<file path="config.mk">
export PLATFORM = asap7
export DESIGN_NAME = adc_osr_multichannel
export DESIGN_NICKNAME = d
export VERILOG_FILES = /design/src/rtl/adc_osr_pkg.sv /design/src/rtl/adc_osr_scaler.sv /design/src/rtl/adc_osr_multichannel.sv
export SDC_FILE = /design/constraint.sdc
export NUM_CORES = 1
export LEC_CHECK = 0
export BUFFER_PORTS_ARGS = -buffer_cell BUFx2_ASAP7_75t_R
export CORE_MARGIN = 1
export CORE_UTILIZATION = 44
export CORNER = BC
export DETAILED_ROUTE_END_ITERATION = 6
export SYNTH_ARGS = -nofsm -noshare
export SYNTH_HDL_FRONTEND = slang
export SYNTH_SLANG_ARGS = --single-unit
</file>
<file path="constraint.sdc">
# times in ps, capacitances in fF
create_clock -name clk -period 720 [get_ports clk]
set_input_delay 108 -clock clk [delete_from_list [all_inputs] [get_ports clk]]
set_output_delay 108 -clock clk [all_outputs]
set_load 2 [all_outputs]
</file>
<file path="src/rtl/adc_osr_pkg.sv">
// adc_osr_pkg: shared mode constants and width helpers for the oversampling unit.
package adc_osr_pkg;
  localparam logic OSR_MODE_AVG = 1'b1;
  localparam logic OSR_MODE_OVS = 1'b0;
  function automatic int acc_w(input int data_width, input int max_osr_log2);
    return data_width + max_osr_log2;
  endfunction
  function automatic int ch_w(input int channels);
    return channels > 1 ? $clog2(channels) : 1;
  endfunction
endpackage

</file>
<file path="src/rtl/adc_osr_scaler.sv">
// adc_osr_scaler: scales a frame sum by the average/oversample shift and saturates to OUT_WIDTH.
module adc_osr_scaler #(
  parameter int ACC_W = 19,
  parameter int OUT_WIDTH = 16
) (
  input  logic [ACC_W-1:0]     sum,
  input  logic [2:0]           osr,
  input  logic                 avg,
  output logic [OUT_WIDTH-1:0] result
);
  localparam int W = ACC_W > OUT_WIDTH ? ACC_W : OUT_WIDTH;
  logic [2:0] amt;
  logic [W-1:0] shifted;
  always_comb begin
    amt = avg ? osr : {1'b0, osr[2:1]};
    shifted = W'(sum) >> amt;
    result = |(shifted >> OUT_WIDTH) ? '1 : shifted[OUT_WIDTH-1:0];
  end
endmodule

</file>
<file path="src/rtl/adc_osr_multichannel.sv">
// adc_osr_multichannel: per-channel oversampling accumulators feeding a one-deep valid/ready result buffer.
module adc_osr_multichannel import adc_osr_pkg::*; #(
  parameter int DATA_WIDTH = 12,
  parameter int OUT_WIDTH = 16,
  parameter int CHANNELS = 4,
  parameter int MAX_OSR_LOG2 = 7,
  localparam int CH_W = ch_w(CHANNELS)
) (
  input  logic                  clk,
  input  logic                  rst,
  input  logic                  ena_in,
  input  logic [DATA_WIDTH-1:0] data_in,
  input  logic [CH_W-1:0]       channel_in,
  input  logic [2:0]            osr_mode_in,
  input  logic                  avg_mode_in,
  input  logic                  clear_in,
  output logic [OUT_WIDTH-1:0]  result_out,
  output logic [CH_W-1:0]       result_channel_out,
  output logic                  result_valid_out,
  input  logic                  result_ready_in,
  output logic                  overrun_out,
  output logic                  chan_error_out
);
  localparam int ACC_W = acc_w(DATA_WIDTH, MAX_OSR_LOG2);
  localparam int CNT_W = MAX_OSR_LOG2 + 1;
  logic [ACC_W-1:0] acc [CHANNELS];
  logic [CNT_W-1:0] count [CHANNELS];
  logic [2:0] osr_q [CHANNELS];
  logic avg_q [CHANNELS];
  logic ch_ok, hit, first, avg_use, done, pop, load;
  logic [CH_W-1:0] sel;
  logic [2:0] osr_clamp, osr_use;
  logic [CNT_W-1:0] cnt_next;
  logic [ACC_W-1:0] sum;
  logic [OUT_WIDTH-1:0] scaled;
  // Mode comes from the ports on a channel's first sample, from its latch afterwards.
  always_comb begin
    ch_ok = int'(channel_in) < CHANNELS;
    sel = ch_ok ? channel_in : '0;
    hit = ena_in & ch_ok & ~clear_in;
    first = count[sel] == '0;
    osr_clamp = osr_mode_in > 3'(MAX_OSR_LOG2) ? 3'(MAX_OSR_LOG2) : osr_mode_in;
    osr_use = first ? osr_clamp : osr_q[sel];
    avg_use = first ? avg_mode_in : avg_q[sel];
    cnt_next = count[sel] + CNT_W'(1);
    sum = acc[sel] + ACC_W'(data_in);
    done = hit & (cnt_next == (CNT_W'(1) << osr_use));
    pop = result_valid_out & result_ready_in;
    load = done & (~result_valid_out | pop);
  end
  adc_osr_scaler #(.ACC_W(ACC_W), .OUT_WIDTH(OUT_WIDTH)) u_scaler (
    .sum(sum), .osr(osr_use), .avg(avg_use), .result(scaled)
  );
  always_ff @(posedge clk or posedge rst) begin
    if (rst) begin
      for (int c = 0; c < CHANNELS; c++) begin
        acc[c] <= '0;
        count[c] <= '0;
        osr_q[c] <= '0;
        avg_q[c] <= OSR_MODE_OVS;
      end
      result_out <= '0;
      result_channel_out <= '0;
      result_valid_out <= 1'b0;
      overrun_out <= 1'b0;
      chan_error_out <= 1'b0;
    end else if (clear_in) begin
      for (int c = 0; c < CHANNELS; c++) begin
        acc[c] <= '0;
        count[c] <= '0;
      end
      result_valid_out <= 1'b0;
      overrun_out <= 1'b0;
      chan_error_out <= 1'b0;
    end else begin
      chan_error_out <= ena_in & ~ch_ok;
      for (int c = 0; c < CHANNELS; c++) begin
        if (hit && sel == CH_W'(c)) begin
          acc[c] <= done ? '0 : sum;
          count[c] <= done ? '0 : cnt_next;
          if (first) begin
            osr_q[c] <= osr_clamp;
            avg_q[c] <= avg_mode_in;
          end
        end
      end
      if (load) begin
        result_out <= scaled;
        result_channel_out <= sel;
        result_valid_out <= 1'b1;
      end else if (pop) begin
        result_valid_out <= 1'b0;
      end
      if (done && !load) overrun_out <= 1'b1;
    end
  end
endmodule

</file>
<file path="asap7_excerpts/config.mk">
# From asap7/config.mk (excerpt)
# A value set with ?= is a default, which the design's own settings replace.
export DONT_USE_CELLS          = *x1p*_ASAP7* *xp*_ASAP7*
export DONT_USE_CELLS          += SDF* ICG*
export IO_PLACER_H             ?= M4
export IO_PLACER_V             ?= M5
export MIN_ROUTING_LAYER       ?= M2
export MIN_CLK_ROUTING_LAYER   ?= M4
export MAX_ROUTING_LAYER       ?= M7
</file>
<file path="asap7_excerpts/tech.lef">
# From asap7/lef/asap7_tech_1x_201209.lef (excerpt)
LAYER M1
  TYPE ROUTING ;
  DIRECTION VERTICAL ;
  PITCH 0.036 ;
  WIDTH 0.018 ;
END M1
LAYER M2
  TYPE ROUTING ;
  DIRECTION HORIZONTAL ;
  WIDTH 0.018 ;
  PITCH 0.045 0.036 ;
END M2
LAYER M3
  TYPE ROUTING ;
  DIRECTION VERTICAL ;
  PITCH 0.036 ;
  WIDTH 0.018 ;
END M3
LAYER M4
  TYPE ROUTING ;
  DIRECTION HORIZONTAL ;
  PITCH 0.048 ;
  WIDTH 0.024 ;
END M4
LAYER M5
  TYPE ROUTING ;
  DIRECTION VERTICAL ;
  PITCH 0.048 ;
  WIDTH 0.024 ;
END M5
LAYER M6
  TYPE ROUTING ;
  DIRECTION HORIZONTAL ;
  PITCH 0.064 ;
  WIDTH 0.032 ;
END M6
LAYER M7
  TYPE ROUTING ;
  DIRECTION VERTICAL ;
  PITCH 0.064 ;
  WIDTH 0.032 ;
  TYPE ROUTING ;
  DIRECTION VERTICAL ;
END M7
# From asap7/lef/asap7sc7p5t_28_R_1x_220121a.lef (excerpt)
SITE asap7sc7p5t
  CLASS CORE ;
  SIZE 0.054 BY 0.270 ;
END asap7sc7p5t
</file>
<file path="asap7_excerpts/setRC.tcl">
# From asap7/setRC.tcl (excerpt)
# kohm/um and fF/um, for estimates until the routed wires are extracted.
set_layer_rc -layer M2 -resistance 4.62311E-02 -capacitance 1.84542E-01
set_layer_rc -layer M3 -resistance 3.63251E-02 -capacitance 1.53955E-01
set_layer_rc -layer M4 -resistance 2.03083E-02 -capacitance 1.89434E-01
set_layer_rc -layer M5 -resistance 1.93005E-02 -capacitance 1.71593E-01
set_layer_rc -layer M6 -resistance 1.18619E-02 -capacitance 1.76146E-01
set_layer_rc -layer M7 -resistance 1.25311E-02 -capacitance 1.47030E-01
set_wire_rc -signal -resistance 3.23151E-02 -capacitance 1.73323E-01
set_wire_rc -clock -resistance 5.13971E-02 -capacitance 1.44549E-01
</file>
<file path="asap7_excerpts/cells.lib">
/* Parts of the Liberty data used for synthesis and timing (excerpt, values as in the source).
   Cells: for some kinds of gate, the type with the most total area after synthesis of the first
   run. It also covers part of the worst setup path after layout of the first run. Some of that
   path's arcs have their delay table, with only the index points near the path's slews and loads.
   Where several tables fit an arc's edges, the slowest sets its delay; tables that set no delay on
   this path are left out. All files have the units and conditions of the first. Other cells,
   attributes and tables are omitted. */
/* asap7/lib/NLDM/asap7sc7p5t_AO_RVT_FF_nldm_211120.lib.gz */
library (asap7sc7p5t_AO_RVT_FF_nldm_211120) {
  delay_model : table_lookup;
  capacitive_load_unit (1,ff);
  leakage_power_unit : "1pW";
  time_unit : "1ps";
  voltage_unit : "1V";
  input_threshold_pct_fall : 50;
  input_threshold_pct_rise : 50;
  nom_temperature : 0;
  nom_voltage : 0.77;
  output_threshold_pct_fall : 50;
  output_threshold_pct_rise : 50;
  slew_lower_threshold_pct_fall : 10;
  slew_lower_threshold_pct_rise : 10;
  slew_upper_threshold_pct_fall : 90;
  slew_upper_threshold_pct_rise : 90;
  operating_conditions (PVT_0P77V_0C) {
    process : 1;
    temperature : 0;
    voltage : 0.77;
  }
  lu_table_template (delay_template_7x7_x1) {
    variable_1 : input_net_transition;
    variable_2 : total_output_net_capacitance;
  }
  cell (AO222x2_ASAP7_75t_R) {
    area : 0.17496;
    pin (Y) {
      direction : output;
      function : "(A1 * A2) + (B1 * B2) + (C1 * C2)";
      timing () {
        related_pin : "C2";
        timing_sense : positive_unate;
        timing_type : combinational;
        when : "(A1 * !A2 * B1 * !B2 * C1)";
        cell_fall (delay_template_7x7_x1) {
          index_1 ("5, 10, 20");
          index_2 ("2.88, 5.76");
          values ( \
            "32.1566, 37.1318", \
            "33.4223, 38.4038", \
            "36.1021, 41.0944" \
          );
        }
      }
    }
    pin (A1) {
      direction : input;
      capacitance : 0.612009;
      rise_capacitance : 0.604263;
      fall_capacitance : 0.612009;
    }
    pin (A2) {
      direction : input;
      capacitance : 0.577875;
      rise_capacitance : 0.577875;
      fall_capacitance : 0.577731;
    }
    pin (B1) {
      direction : input;
      capacitance : 0.608173;
      rise_capacitance : 0.601094;
      fall_capacitance : 0.608173;
    }
    pin (B2) {
      direction : input;
      capacitance : 0.561761;
      rise_capacitance : 0.561761;
      fall_capacitance : 0.56087;
    }
    pin (C1) {
      direction : input;
      capacitance : 0.652363;
      rise_capacitance : 0.652363;
      fall_capacitance : 0.652259;
    }
    pin (C2) {
      direction : input;
      capacitance : 0.609353;
      rise_capacitance : 0.609353;
      fall_capacitance : 0.602179;
    }
  }
  cell (AO32x1_ASAP7_75t_R) {
    area : 0.11664;
    leakage_power () {
      value : 81.0493;
    }
    pin (Y) {
      direction : output;
      function : "(A1 * A2 * A3) + (B1 * B2)";
    }
    pin (A1) {
      direction : input;
      capacitance : 0.555933;
      rise_capacitance : 0.551033;
      fall_capacitance : 0.555933;
    }
    pin (A2) {
      direction : input;
      capacitance : 0.469737;
      rise_capacitance : 0.469737;
      fall_capacitance : 0.466388;
    }
    pin (A3) {
      direction : input;
      capacitance : 0.517448;
      rise_capacitance : 0.517448;
      fall_capacitance : 0.513832;
    }
    pin (B1) {
      direction : input;
      capacitance : 0.485909;
      rise_capacitance : 0.485159;
      fall_capacitance : 0.485909;
    }
    pin (B2) {
      direction : input;
      capacitance : 0.443089;
      rise_capacitance : 0.443089;
      fall_capacitance : 0.437955;
    }
  }
}
/* asap7/lib/NLDM/asap7sc7p5t_INVBUF_RVT_FF_nldm_220122.lib.gz */
library (asap7sc7p5t_INVBUF_RVT_FF_nldm_211120) {
  lu_table_template (delay_template_7x7_x1) {
    variable_1 : input_net_transition;
    variable_2 : total_output_net_capacitance;
  }
  cell (BUFx3_ASAP7_75t_R) {
    area : 0.08748;
    pin (Y) {
      direction : output;
      function : "A";
      timing () {
        related_pin : "A";
        timing_sense : positive_unate;
        timing_type : combinational;
        cell_rise (delay_template_7x7_x1) {
          index_1 ("80, 160, 320");
          index_2 ("11.52, 23.04, 46.08, 92.16");
          values ( \
            "34.2457, 44.549, 64.9698, 105.804", \
            "40.4207, 50.6544, 71.1613, 111.883", \
            "48.0169, 58.3653, 78.6883, 119.356" \
          );
        }
      }
    }
    pin (A) {
      direction : input;
      capacitance : 0.693513;
      rise_capacitance : 0.693366;
      fall_capacitance : 0.693513;
    }
  }
}
/* asap7/lib/NLDM/asap7sc7p5t_OA_RVT_FF_nldm_211120.lib.gz */
library (asap7sc7p5t_OA_RVT_FF_nldm_211120) {
  lu_table_template (delay_template_7x7_x1) {
    variable_1 : input_net_transition;
    variable_2 : total_output_net_capacitance;
  }
  cell (OA21x2_ASAP7_75t_R) {
    area : 0.10206;
    pin (Y) {
      direction : output;
      function : "(A1 * B) + (A2 * B)";
      timing () {
        related_pin : "A1";
        timing_sense : positive_unate;
        timing_type : combinational;
        cell_fall (delay_template_7x7_x1) {
          index_1 ("10, 20");
          index_2 ("2.88, 5.76");
          values ( \
            "20.5361, 24.6566", \
            "22.7275, 26.8179" \
          );
        }
      }
    }
    pin (A1) {
      direction : input;
      capacitance : 0.618357;
      rise_capacitance : 0.61012;
      fall_capacitance : 0.618357;
    }
    pin (A2) {
      direction : input;
      capacitance : 0.64849;
      rise_capacitance : 0.64849;
      fall_capacitance : 0.648421;
    }
    pin (B) {
      direction : input;
      capacitance : 0.636321;
      rise_capacitance : 0.636321;
      fall_capacitance : 0.629252;
    }
  }
  cell (OAI22x1_ASAP7_75t_R) {
    area : 0.1458;
    leakage_power () {
      value : 120.078;
    }
    pin (Y) {
      direction : output;
      function : "(!A1 * !A2) + (!B1 * !B2)";
    }
    pin (A1) {
      direction : input;
      capacitance : 1.19764;
      rise_capacitance : 1.18129;
      fall_capacitance : 1.19764;
    }
    pin (A2) {
      direction : input;
      capacitance : 1.33519;
      rise_capacitance : 1.33519;
      fall_capacitance : 1.33423;
    }
    pin (B1) {
      direction : input;
      capacitance : 1.10439;
      rise_capacitance : 1.10301;
      fall_capacitance : 1.10439;
    }
    pin (B2) {
      direction : input;
      capacitance : 1.24926;
      rise_capacitance : 1.24926;
      fall_capacitance : 1.23281;
    }
  }
}
/* asap7/lib/NLDM/asap7sc7p5t_SIMPLE_RVT_FF_nldm_211120.lib.gz */
library (asap7sc7p5t_SIMPLE_RVT_FF_nldm_250407) {
  lu_table_template (delay_template_7x7) {
    variable_1 : input_net_transition;
    variable_2 : total_output_net_capacitance;
  }
  cell (FAx1_ASAP7_75t_R) {
    area : 0.20412;
    pin (CON) {
      direction : output;
      function : "(!A * !B) + (!A * !CI) + (!B * !CI)";
      timing () {
        related_pin : "CI";
        timing_sense : negative_unate;
        timing_type : combinational;
        when : "(!A * B)";
        cell_rise (delay_template_7x7) {
          index_1 ("20, 40");
          index_2 ("2.88, 5.76");
          values ( \
            "29.5052, 44.5427", \
            "35.8551, 50.8996" \
          );
        }
      }
    }
    pin (SN) {
      direction : output;
      function : "(A * B * !CI) + (A * !B * CI) + (!A * B * CI) + (!A * !B * !CI)";
    }
    pin (A) {
      direction : input;
      capacitance : 2.04328;
      rise_capacitance : 2.04328;
      fall_capacitance : 2.0414;
    }
    pin (B) {
      direction : input;
      capacitance : 2.24198;
      rise_capacitance : 2.23871;
      fall_capacitance : 2.24198;
    }
    pin (CI) {
      direction : input;
      capacitance : 1.65129;
      rise_capacitance : 1.64904;
      fall_capacitance : 1.65129;
    }
  }
  cell (NAND2x1_ASAP7_75t_R) {
    area : 0.08748;
    cell_leakage_power : 73.0228;
    leakage_power () {
      value : 73.0228;
    }
    pin (Y) {
      direction : output;
      function : "(!A) + (!B)";
    }
    pin (A) {
      direction : input;
      capacitance : 1.07898;
      rise_capacitance : 1.07898;
      fall_capacitance : 1.04531;
    }
    pin (B) {
      direction : input;
      capacitance : 1.08055;
      rise_capacitance : 1.07894;
      fall_capacitance : 1.08055;
    }
  }
}
/* asap7/lib/NLDM/asap7sc7p5t_SEQ_RVT_FF_nldm_220123.lib */
library (asap7sc7p5t_SEQ_RVT_FF_nldm_220123) {
  cell (DFFASRHQNx1_ASAP7_75t_R) {
    area : 0.37908;
    leakage_power () {
      value : 190.671;
    }
    pin (QN) {
      direction : output;
      function : "IQN";
    }
    pin (CLK) {
      direction : input;
      capacitance : 0.503152;
      rise_capacitance : 0.503152;
      fall_capacitance : 0.502958;
    }
    pin (D) {
      direction : input;
      capacitance : 0.623429;
      rise_capacitance : 0.623429;
      fall_capacitance : 0.620511;
    }
    pin (RESETN) {
      direction : input;
      capacitance : 0.802909;
      rise_capacitance : 0.802909;
      fall_capacitance : 0.800303;
    }
    pin (SETN) {
      direction : input;
      capacitance : 1.16446;
      rise_capacitance : 1.16211;
      fall_capacitance : 1.16446;
    }
    ff (IQN,IQNN) {
      clear : "!SETN";
      clocked_on : "CLK";
      next_state : "!D";
      preset : "!RESETN";
    }
  }
}
</file>
### Word-level counts from Yosys, hierarchy flattened

Index checks and enable logic that the tools add are counted.

| storage, ports and cells | value |
|---|---|
| bits in registers | 144 |
| logic and storage cells | 90 |
| output and inout bits | 21 |

| cells by class | value |
|---|---|
| $lt $le $gt $ge | 1 |
| add/sub/neg operators | 2 |
| bitwise logic cells | 8 |
| reduce and logical (&&, ||, !) cells | 20 |
| mux-type cells | 33 |
| eq/ne operators | 4 |
| shifts and indexed selects | 2 |

Operators by type and width:

| kind | count |
|---|---|
| $mux W19 | 7 |
| $mux W76 | 1 |
| $mux W8 | 7 |
| $bmux W19 S2 | 1 |
| $mux W32 | 1 |
| $add A19 B12 Y19 | 1 |
| $shr A19 B3 Y19 | 1 |
| $bmux W8 S2 | 1 |
| $mux W16 | 1 |
| $mux W3 | 4 |
| $reduce_and A3 Y1 | 4 |
| $reduce_bool A2 Y1 | 5 |
| $add A8 B1 Y8 const B | 1 |
| $eq A8 B8 Y1 | 1 |
| $logic_not A8 Y1 | 1 |
| $mux W1 | 8 |
| $shl A1 B3 Y8 const A | 1 |
| $bmux W3 S2 | 1 |
| $logic_and A1 B1 Y1 | 5 |
| $and A1 B1 Y1 | 4 |
| $eq A2 B2 Y1 const B | 2 |
| $ge A3 B3 Y1 const B | 1 |
| $not A2 Y3 | 1 |
| $reduce_bool A3 Y1 | 1 |
| 8 further kinds | 9 |

### Longest topological paths before layout

Gate-level depths: netlist of the first run.

| depth | value |
|---|---|
| word-level depth | 14 |
| mapped depth | 20 |

### Modules after synthesis

A second synthesis of the first run with hierarchy kept.

| second synthesis, totals | value |
|---|---|
| cells, all modules | 1,036 |
| area total of the unflattened synthesis | 143.059 um^2 |

By module, submodules not included:

| module | instances | area each (um^2) | cells each |
|---|---|---|---|
| adc_osr_multichannel | 1 | 129.966 | 926 |
| adc_osr_scaler | 1 | 13.093 | 110 |

### Worst setup path before layout of the first run

No wires, ideal clock.

| path | value |
|---|---|
| path kind | input to register |
| from | input channel_in[0] |
| to | register result_out[14] |
| path slack | 184.7 ps |
| library setup time | 5.2 ps |
| stages on the path | 20 |
| arrival time | 530.1 ps |
| cells stage by stage | BUFx6f -> BUFx4f -> BUFx6f -> INVx3 -> BUFx3 -> AO211x2 -> AOI21x1 -> FAx1 -> BUFx2 -> NOR2x1 -> AO221x1 -> AO32x1 -> OA21x2 -> AO22x2 -> OA211x2 -> XOR2x2 -> AO222x2 -> AND2x2 -> OR5x1 -> OA21x2 |

| on the way | value |
|---|---|
| word-level cells in the longest chain between the ends | 11 |
| elaborated cells between the ends (all ways) | 27 |

RTL lines:

| item | RTL line | RTL |
|---|---|---|
| start: declaration | adc_osr_multichannel.sv:13 | `input logic [CH_W-1:0] channel_in,` |
| $not A2 Y3 (implied by the code) (*) | - |  |
| parallel branches: the longest is 10 deep, another holds $add A19 B12 Y19 | - |  |
| end signal: assignment | adc_osr_multichannel.sv:88 | `result_out <= scaled;` |
| end: declaration | adc_osr_multichannel.sv:17 | `output logic [OUT_WIDTH-1:0] result_out,` |

Mark *: on every way between the ends. The select of a mux whose other input is x is not followed.
A chain may end at the register's enable or synchronous reset.

### Worst setup path after layout of the first run

| path | value |
|---|---|
| from | input channel_in[1] |
| to | register result_out[14] |

The elaborated chain is that of the path after synthesis.

### Cells and area after synthesis of the first run, for the excerpt's cell types

Cells by type:

| cell type | count | total area (um^2) |
|---|---|---|
| DFFASRHQNx1 | 144 | 54.588 |
| OAI22x1 | 58 | 8.456 |
| NAND2x1 | 89 | 7.786 |
| AO32x1 | 57 | 6.648 |
| OA21x2 | 42 | 4.287 |
| BUFx3 | 11 | 0.962 |
| AO222x2 | 2 | 0.350 |
| FAx1 | 1 | 0.204 |
| types not in the excerpt (45) | 636 | 63.146 |
| total | 1,040 | 146.427 |

### Cell delays on the worst setup path of the routed design of the first run

Extracted parasitics: loads include the wires, and delays are computed at the effective capacitance, not at the whole load.

| launch | value |
|---|---|
| path kind | input to register |
| input arrival | 108.0 ps |

Arcs:

| cell type | pins | edges | wire delay to the input (ps) | input slew (ps) | fanout | load (fF) | arc delay (ps) | output arrival (ps) |
|---|---|---|---|---|---|---|---|---|
| BUFx2 | A -> Y | fall -> fall | 0.1 | 0.2 | 20 | 18.34 | 29.9 | 137.9 |
| INVx1 | A -> Y | fall -> rise | 4.2 | 54.7 | 17 | 12.90 | 54.0 | 196.2 |
| BUFx3 | A -> Y | rise -> rise | 0.4 | 86.7 | 22 | 23.15 | 40.2 | 236.7 |
| AO211x2 | C -> Y | rise -> rise | 10.0 | 62.5 | 3 | 3.01 | 31.1 | 277.9 |
| AOI21x1 | A1 -> Y | rise -> fall | 0.2 | 15.0 | 5 | 4.79 | 17.5 | 295.6 |
| FAx1 | CI -> CON | fall -> rise | 0.2 | 27.0 | 5 | 5.76 | 46.5 | 342.3 |
| NOR2x1 | B -> Y | rise -> fall | 0.5 | 82.1 | 1 | 0.53 | 13.1 | 355.9 |
| AO221x1 | A2 -> Y | fall -> fall | 0.0 | 16.6 | 1 | 0.55 | 22.7 | 378.7 |
| AO32x1 | A3 -> Y | fall -> fall | 0.0 | 7.8 | 2 | 2.56 | 27.9 | 406.6 |
| OA21x2 | A1 -> Y | fall -> fall | 0.6 | 18.2 | 5 | 4.27 | 24.1 | 431.3 |
| AO22x2 | A1 -> Y | fall -> fall | 0.3 | 15.7 | 5 | 4.44 | 26.2 | 457.8 |
| OA211x2 | A1 -> Y | fall -> fall | 0.9 | 17.1 | 2 | 2.27 | 26.4 | 485.2 |
| XOR2x2 | A -> Y | fall -> fall | 0.3 | 13.6 | 6 | 5.09 | 27.0 | 512.4 |
| AO222x2 | C2 -> Y | fall -> fall | 0.6 | 18.9 | 4 | 3.69 | 37.0 | 550.1 |
| AND2x2 | A -> Y | fall -> fall | 0.4 | 18.8 | 2 | 1.95 | 20.1 | 570.7 |
| OR5x1 | E -> Y | fall -> fall | 0.2 | 10.4 | 1 | 0.69 | 32.2 | 603.1 |
| OA21x2 | B -> Y | fall -> fall | 0.0 | 11.8 | 1 | 0.71 | 13.6 | 616.8 |

| at the end point | value |
|---|---|
| arrival time | 616.8 ps |
| data required time | 775.3 ps |
| path slack | 158.4 ps |

==> impl_results.md, run 1 <==
* Synth unique cells at 53
* Iteration-0 DRC Markers at 374
* Compound-Gate Fraction of Synth Area at 0.323
* Worst Hold Depth at 1
* Simple-gate share of the synthesized area at 0.188
* Pins over their slew limit at 0
* Cts bufs inserted at 17
* Die area at roughly 410 um2
* M4 WL post-DR at roughly 270 um
* Setup TNS at 0 ps
* # DRC at 0
* Total gr overflow at 0
* Worst Reg2Reg Path Length in Cells at 12
* Clk_skew at 5.38 ps
* Sequential area share after synthesis at 0.373
* Final setup margin at around 160 ps
* Synth Cell Area at 146 um2
* Hold Crit Class: reg -> reg
* Die X at between 20 and 25 um
* CTS resizes at 0
* M2 wire length at 1.36 mm
* Yosys reg bits at between 100 and 150
* Worst VDD drop at 0.00261 V
* Hpwl dp at 2.37 mm
* ANT nets after route at 0
* RSZ-0062 raised after global routing: no
* Minimum clock period at 562 ps
* All-Layer GR Usage at 0.102
* Power per cell area at 5890 nW/um2
* Adder-cell share of the synthesized area at 0.00856
* # rows at 67
* Post-CTS Hold Buffers at 0
* Synth Area per Inst at 0.141 um2
* Setup Buffers After CTS at 0
* H-tree lvl count at 4
* Setup slack, reg-to-reg at 273 ps
* Routed Wire Length at roughly 3.5 mm
* IO buf count at 42
* Status: finished, final reports clean
* Most frequent cells in the layout: DFFASRHQNx1, TIEHIx1, INVx1
* XOR/XNOR Fraction of Synth Area at 0.0307
* Post-Place Worst Slack at between 100 and 150 ps
* Fmax at 1780 MHz
* Syn Inst Count at 1040
* Final setup violation count at 0
* Initial Utilization at 0.445
* Switching Share at 0.395
* Worst Max-Slew Pin Slew at 196 ps
* Final Hold Vio Count at 0
* Sequential group share of total power at 0.297
* Maximum root-to-sink buffer count at 2
* CP Launch Type: input port
* Critical path capture point type: flop
* Routed wl M3 at 1.80 mm
* Ys async rst share at 1.00
* Syn-to-layout area delta at 9.16%
* Main flop type after synthesis: DFFASRHQNx1
* Pint at 0.569 mW
* DR vias at 10800
* IO Pins at 44
* Clock sinks at between 100 and 150
* Comb pwr share at 0.390
* Average wire per standard cell at 2.61 um
* Final period utilization at 0.780
* Die Span Y at 20.2 um
* Core Area at about 330 um2
* CP arrival at about 620 ps
* CP required at 775 ps
* Largest net degree at the start of global routing at between 80 and 90
* Crit-path max FO at 22
* First-pass GRT wire length at roughly 5.3 mm
* Vias/cell at 8.13
* Share of cells above drive strength 1 at 0.288
* CTS clk-pin slew, worst paths at 13 ps
* Largest family of logic cells by synthesized area: compound AO/OA/AOI/OAI gates
* Antenna Cells at 0
* Max cap viols at 0
* CTS tree: built
* Root Driver: BUFx4
* Net Sw Power at 0.372 mW
* Cell leakage power at 80.8 nW
* Clock power frac at 0.313
* DR pass1 iterations at 4
* CP Class: in -> reg
* Synth Warn # at 1
* Clock insertion delay at the later pin of the skew report at ~65 ps
* GP Congestion at 0.563
* Slew HR at 0.389
* Vias in the first global route at 9411
* Nets at 1203
-- cells in the mapped netlist, drive strengths merged (13+ instances only) --
| master | n | area, um2 |
|---|---|---|
| AND2 | 58 | 5.13 |
| AND3 | 14 | 1.22 |
| AO21 | 70 | 6.12 |
| AO221 | 13 | 1.91 |
| AO32 | 57 | 6.65 |
| AOI21 | 19 | 2.22 |
| BUF | 74 | 6.46 |
| DFFASRHQN | 144 | 54.6 |
| INV | 110 | 4.84 |
| NAND2 | 90 | 7.93 |
| NOR2 | 38 | 3.38 |
| OA21 | 42 | 4.29 |
| OA211 | 52 | 6.07 |
| OAI21 | 15 | 1.75 |
| OAI22 | 58 | 8.46 |
| OR2 | 32 | 2.80 |
| OR3 | 27 | 2.41 |
| XNOR2 | 16 | 2.57 |
-- path summary, 6_finish.rpt --
path | start | endpoint
worst max-delay path | channel_in[1] | result_out[14]
worst min-delay path | acc[3] | acc[3]
worst max register to register | count[0] | acc[43]
worst min register to register | acc[3] | acc[3]
max in group asynchronous | rst | acc[60]
min in group asynchronous | rst | result_valid_out
-- worst max-delay path, cell delays in order --
cell	delay (ps)
BUFx2	30
INVx1	54
BUFx3	40
AO211x2	31
AOI21x1	17
FAx1	47
NOR2x1	13
AO221x1	23
AO32x1	28
OA21x2	24
AO22x2	26
OA211x2	26
XOR2x2	27
AO222x2	37
AND2x2	20
OR5x1	32
OA21x2	14
-- per-stage QoR --
stage / utilization / instances / power (mW) / hold slack (ps) / area [um2]
2_1_floorplan: - / 1183 / 0.595 / 36.3 / 153
3_3_place_gp: 0.468 / 1293 / 0.650 / 37.6 / 154
3_5_place_dp: 0.468 / 1293 / 0.651 / 38.0 / 154
4_1_cts: 0.485 / 1325 / 0.943 / 38.5 / 160
5_1_grt: 0.486 / 1326 / 0.971 / 39.1 / 160
6_report: 0.486 / 1326 / 0.941 / 38.2 / 160
-- final cells by class --
cell class                      count  area (um2)
Clock buffer                       19        3.67
Clock inverter                     13        1.87
Fill cell                        1755         169
Inverter                          110        4.87
Multi-Input combinational cell    710        80.5
Sequential cell                   144        54.6
Tap cell                          134        3.91
Tie cell                          145        6.34
Timing Repair Buffer               51        4.14
-- power by group through the flow --
stage	sequential, mW	combinational [mW]	clock [mW]
finish	0.279	0.367	0.295
global route	0.282	0.383	0.306
global placement	0.285	0.365	0
detailed placement	0.285	0.365	0
CTS	0.280	0.366	0.297
floorplan	0.284	0.311	0
-- state kept, by name (all words and copies together), names as in the netlist --
register	cells
result_valid_out	1
count	32
osr_q	12
overrun_out	1
avg_q	4
acc	76
result_out	16
result_channel_out	2
-- routing by layer --
layer  up-vias  global-route usage  part of all wire
M1        3888                   -                 -
M2        6276               0.253              0.39
M3         580               0.212              0.52
M4          43              0.0160             0.077
M5           0              0.0162             0.012
M6           0                   0                 0
M7           -                   0                 0
-- cells by family after synthesis --
family,count (synthesis)
xor gates and xnor gates,28
other,2
DFF,144
adders and majority gates,9
buffers and inverters,184
and+or+nand+nor,294
AOI/OAI and AO/OA,379
No activity file was read; power rests on OpenSTA's default activity.
==> run 2: changes to the inputs <==
==> constraint.sdc (replaced) <==
# times in ps, capacitances in fF
create_clock -name clk -period 470 [get_ports clk]
set_input_delay 70.5 -clock clk [delete_from_list [all_inputs] [get_ports clk]]
set_output_delay 70.5 -clock clk [all_outputs]
set_load 2 [all_outputs]
==> run 2 against run 1 <==
Utilization rose by 1.0 points. Worst hold slack lost 28 ps. Total power increased by 59%. Combinational power rose by 57%. Routed wire length hardly changed. Final cell count up 2.6%. Clock skew decreased by 0.32 ps. First-iteration DRC count is 34% lower. Largest cell class unchanged. Highest routed layer unchanged.
==> impl_results.md, run 2 (synthesis results as in run 1) <==
* ANT nets after route at 0
* Setup slack, reg-to-reg at 62 ps
* Root Driver: BUFx4
* Max reg flops at 76
* Setup crit end: acc[70]
* Routed Wire Length at around 3.5 mm
* Hold Crit Class: in -> async
* Slew HR at 0.467
* Clock sinks at 144
* Layout Utilization at 0.496
* CP max-delay cell: OA211x2
* RSZ-0062 raised after global routing: no
* Worst-path cell chain: BUFx2, INVx1, OA211x2, OR4x1, OR3x2, OR3x2, AND2x2, OR4x1, AO221x2, NOR2x2, AND4x1, BUFx3, NOR3x2, AO32x1
* Placed insts at 1327
* Status: finished, final reports clean
* Worst Max-Slew Pin Slew at 170 ps
* CTS clk-pin slew, worst paths at 14 ps
* Clk_skew at 5.05 ps
* Crit path from: channel_in[1]
* Iteration-0 DRC Markers at 247
* Minimum clock period at roughly 420 ps
* DR vias at 10900
* Biggest register: acc
* Pins over their slew limit at 0
* CTS tree: built
* Die area at a little over 400 um2
* CP required at 524 ps
* IO buf count at 42
* Worst Reg2Reg Path Length in Cells at 16
* Worst path bufs/invs at 3
* Die X at 20.2 um
* H-tree lvl count at 4
* CP Launch Type: input port
* CTS resizes at 0
* CP top delay family: simple AND/OR/NAND/NOR gates
* Fmax at ~2400 MHz
* Regs by FF count: acc (76), count (32), result_out (16)
* Maximum root-to-sink buffer count at 2
* RR Startpoint: acc[38]
* Die Span Y at 20.2 um
* Post-CTS Hold Buffers at 0
* Final setup violation count at 0
* CP arrival at 475 ps
* All-Layer GR Usage at 0.103
* Vias/cell at between 8 and 9
* Nets at 1237
* Most frequent cells in the layout: DFFASRHQNx1, TIEHIx1, INVx1
* Crit Reg-Reg Endpoint: result_out[14]
* Power per cell area at 9180 nW/um2
* # DRC at 0
* Worst VDD drop at 0.00291 V
* Setup Buffers After CTS at 0
* Max cap viols at 0
* Share of cells above drive strength 1 at 0.308
* CP peak stage delay at around 47 ps
* Average wire per standard cell at 2.54 um
* Crit-path max FO at 17
* GP Congestion at 0.578
* Vias in the first global route at around 9500
* Final period utilization at 0.897
* Crit. path cell count at 14
* CP Class: in -> reg
* Hpwl dp at 2.46 mm
* Core Area at approximately 330 um2
* Syn-to-layout area delta at 11.5%
* Critical path capture point type: flop
* Non-Filler Instances at 1360
* Largest net degree at the start of global routing at 129
* First-pass GRT wire length at 5.30 mm
* Final Hold Vio Count at 0
* WHS at roughly 11 ps
* Cell leakage power at 85.1 nW
* Total gr overflow at 0
* Antenna Cells at 0
* # rows at 67
* Initial Utilization at 0.445
* Clock insertion delay at the later pin of the skew report at 65 ps
* DR pass1 iterations at 4
* IO Pins at 44
* Cts bufs inserted at 17
==> run 2: stage by stage <==
step	total power, mW	cell area (um2)	setup WS, ps	setup TNS [ps]
after floorplan	0.914	153	0.0895	0
after global placement	1.01	157	-0.0800	-0.159
after detailed placement	1.01	157	-7.07	-187
after CTS	1.50	163	55.6	0
after global routing	1.54	163	40.9	0
final	1.50	163	48.5	0
==> run 2: power by group <==
part / switching [mW] / total (mW) / internal [mW] / leakage, nW
registers: 0.0351 / 0.429 / 0.393 / 15.4
clock network: 0.201 / 0.494 / 0.293 / 5.09
logic: 0.323 / 0.576 / 0.253 / 64.6
==> run 2: cell type report <==
cell class | instances | area, um2
clock inverter | 9 | 0.787
timing repair buffer | 85 | 7.46
sequential | 144 | 54.6
multi-input combinational | 710 | 80.5
tap | 134 | 3.91
clock buffer | 23 | 4.71
tie | 145 | 6.34
fill | 1722 | 166
inverter | 110 | 4.91
==> run 2: worst min-delay path by stage <==
stage                               end  depth (start not counted)    from
after global placement           acc[1]                          1  acc[1]
after global routing      result_out[5]                          2     rst
after CTS                 result_out[5]                          2     rst
final                     result_out[5]                          2     rst
after detailed placement         acc[1]                          1  acc[1]
after floorplan                  acc[0]                          1  acc[0]
==> run 2: per-layer routing <==
layer  track usage  up-vias  routed length, um
M7               0        -                  0
M6               0        0                  0
M5          0.0169        0                 48
M4          0.0218       52                297
M3           0.211      573               1760
M2           0.251     6354               1360
M1               -     3956                  -
==> run 3: changes to the inputs <==
--- a/config.mk
+++ b/config.mk
@@ -6,10 +6,12 @@
 export NUM_CORES = 1
 export LEC_CHECK = 0
 export BUFFER_PORTS_ARGS = -buffer_cell BUFx2_ASAP7_75t_R
+export CORE_ASPECT_RATIO = 0.9
 export CORE_MARGIN = 1
-export CORE_UTILIZATION = 44
+export CORE_UTILIZATION = 55
 export CORNER = BC
 export DETAILED_ROUTE_END_ITERATION = 6
+export PLACE_DENSITY = 0.77
 export SYNTH_ARGS = -nofsm -noshare
 export SYNTH_HDL_FRONTEND = slang
 export SYNTH_SLANG_ARGS = --single-unit
==> run 3 against run 2 <==
Non-clock buffer count is 23 higher. Total power is 1.7% lower. Clock power is 6.7% lower. Combinational power is 1% higher. First-iteration DRC count is 49% higher. Sequential power hardly changed. Final cell count is 0.22% higher. Sequential share of layout area is 0.25 points lower. Via count is 2.2% higher.
==> impl_results.md, run 3 (synthesis results as in run 1) <==
* Setup Buffers After CTS at 0
* Total gr overflow at 0
* CTS tree: built
* DR pass1 iterations at 6
* Worst path bufs/invs at 4
* # DRC at 0
* RSZ-0062 raised after global routing: no
* Power per cell area at between 8000 and 9000 nW/um2
* Setup slack, reg-to-reg at 77 ps
* Die area at roughly 340 um2
* Die X at between 15 and 20 um
* Hold Crit Class: in -> reg
* Worst Max-Slew Pin Slew at 218 ps
* GP Congestion at just under 0.6
* Crit. path cell count at 15
* Routed Wire Length at around 3.2 mm
* Minimum clock period at 408 ps
* Clock sinks at roughly 140
* Root Driver: BUFx4
* Syn-to-layout area delta at 12.3%
* CP peak stage delay at 48 ps
* CP arrival at 451 ps
* CP top delay family: simple AND/OR/NAND/NOR gates
* Vias/cell at ~8
* Crit Reg-Reg Endpoint: acc[6]
* CP max-delay cell: OR3x2
* Final setup margin at 62.2 ps
* CP Class: in -> reg
* Maximum root-to-sink buffer count at 2
* Core Area at 264 um2
* H-tree lvl count at 4
* CP required at 513 ps
* Setup crit end: acc[6]
* Antenna Cells at 0
* Final period utilization at 0.868
* Clock insertion delay at the later pin of the skew report at 65 ps
* Slew HR at 0.320
* Initial Utilization at 0.554
* Clk_skew at 5.29 ps
* Fmax at 2450 MHz
* First-pass GRT wire length at 5.03 mm
* Average wire per standard cell at 2.37 um
* Biggest register: acc
* DR vias at 11200
* ANT nets after route at 0
* IO buf count at 42
* Regs by FF count: acc (76), count (32), result_out (16)
* Fillcell total at between 1000 and 1500
* Post-Place Worst Slack at 6.43 ps
* Final setup violation count at 0
* Most frequent cells in the layout: DFFASRHQNx1, TIEHIx1, INVx1
* Setup TNS at 0 ps
* Max cap viols at 0
* Placement Cell Area at 159 um2
* Vias in the first global route at around 9600
* Worst Reg2Reg Path Length in Cells at 14
* Pins over their slew limit at 0
* Crit-path max FO at 12
* All-Layer GR Usage at 0.117
* Cell leakage power at 86.8 nW
* # rows at between 50 and 60
* Worst-path cell chain: BUFx2, INVx1, BUFx3, OA211x2, OR2x2, OR4x1, OR3x1, NAND2x1, OR4x1, AO221x2, NOR2x2, AND4x1, BUFx6f, OR3x2, OAI22x1
* CTS clk-pin slew, worst paths at 13 ps
* Nets at 1260
* Largest net degree at the start of global routing at between 70 and 80
* CP most frequent cell: OR4x1
* Post-CTS Hold Buffers at 0
* IO Pins at 44
* Critical path capture point type: flop
* Max reg flops at 76
* Iteration-0 DRC Markers at between 300 and 400
* Crit path from: channel_in[1]
* Status: finished, final reports clean
* CTS resizes at 0
* Pwr Total at 1.47 mW
* Cts bufs inserted at 17
* Die Span Y at between 15 and 20 um
* Hpwl dp at 2.39 mm
* RR Startpoint: count[2]
* Final Hold Vio Count at 0
* Share of cells above drive strength 1 at 0.320
* CP Launch Type: input port
* Worst VDD drop at 0.00327 V
* Final instance area at 164 um2
[run 3: changes by cell type in the layout (fill, tap and decap cells not counted), sizes merged]
cell | previous run | this run
BUF | 108 | 130
CKINVDC | 0 | 1
[run 3: per-layer routing]
layer | routed length, um | GRT usage | share of wire
M5 | 45 | 0.0154 | 0.014
M4 | 498 | 0.0322 | 0.15
M7 | 0 | 0 | 0
M6 | 0 | 0 | 0
M3 | 1560 | 0.231 | 0.48
M2 | 1130 | 0.294 | 0.35
[run 3: layout make-up]
cell class	count	area, um2	area share
Tie cell	145	6.34	0.0386
Sequential cell	144	54.6	0.332
Clock inverter	10	1.09	0.00665
Inverter	110	4.91	0.0299
Timing Repair Buffer	108	9.48	0.0576
Multi-Input combinational cell	710	80.5	0.490
Tap cell	114	3.32	0.0202
Clock buffer	22	4.21	0.0256
[run 3: worst min path at each step]
| stage | slack, ps | depth (start not counted) | from | endpoint |
|---|---|---|---|---|
| after floorplan | 36 | 1 | acc[0] | acc[0] |
| after detailed placement | 38 | 1 | result_out[2] | result_out[2] |
| after global placement | 38 | 1 | acc[0] | acc[0] |
| after CTS | 27 | 3 | osr_mode_in[2] | osr_q[2] |
| after global routing | 25 | 3 | osr_mode_in[2] | osr_q[2] |
| final | 27 | 3 | osr_mode_in[2] | osr_q[2] |
[run 3: through the flow]
stage          instances  hold WS, ps   util
2_1_floorplan       1183         36.3      -
3_5_place_dp        1331         38.2  0.602
5_1_grt             1363         25.1  0.622
4_1_cts             1363         26.7  0.622
3_3_place_gp        1331         37.6  0.602
6_report            1363         26.8  0.622
[run 3: power by group]
group          switching (mW)  leakage [nW]  total, mW  internal (mW)
logic                   0.322          66.7      0.583          0.261
registers              0.0360          15.4      0.429          0.393
clock network           0.199          4.64      0.461          0.262
total                   0.557          86.8       1.47          0.916
[run 3: worst min-delay path: cells and delay by family]
family	cells	cell delay (ps)
AOI/OAI and AO/OA	1	6
buffers and inverters	1	16
and+or+nand+nor	1	9
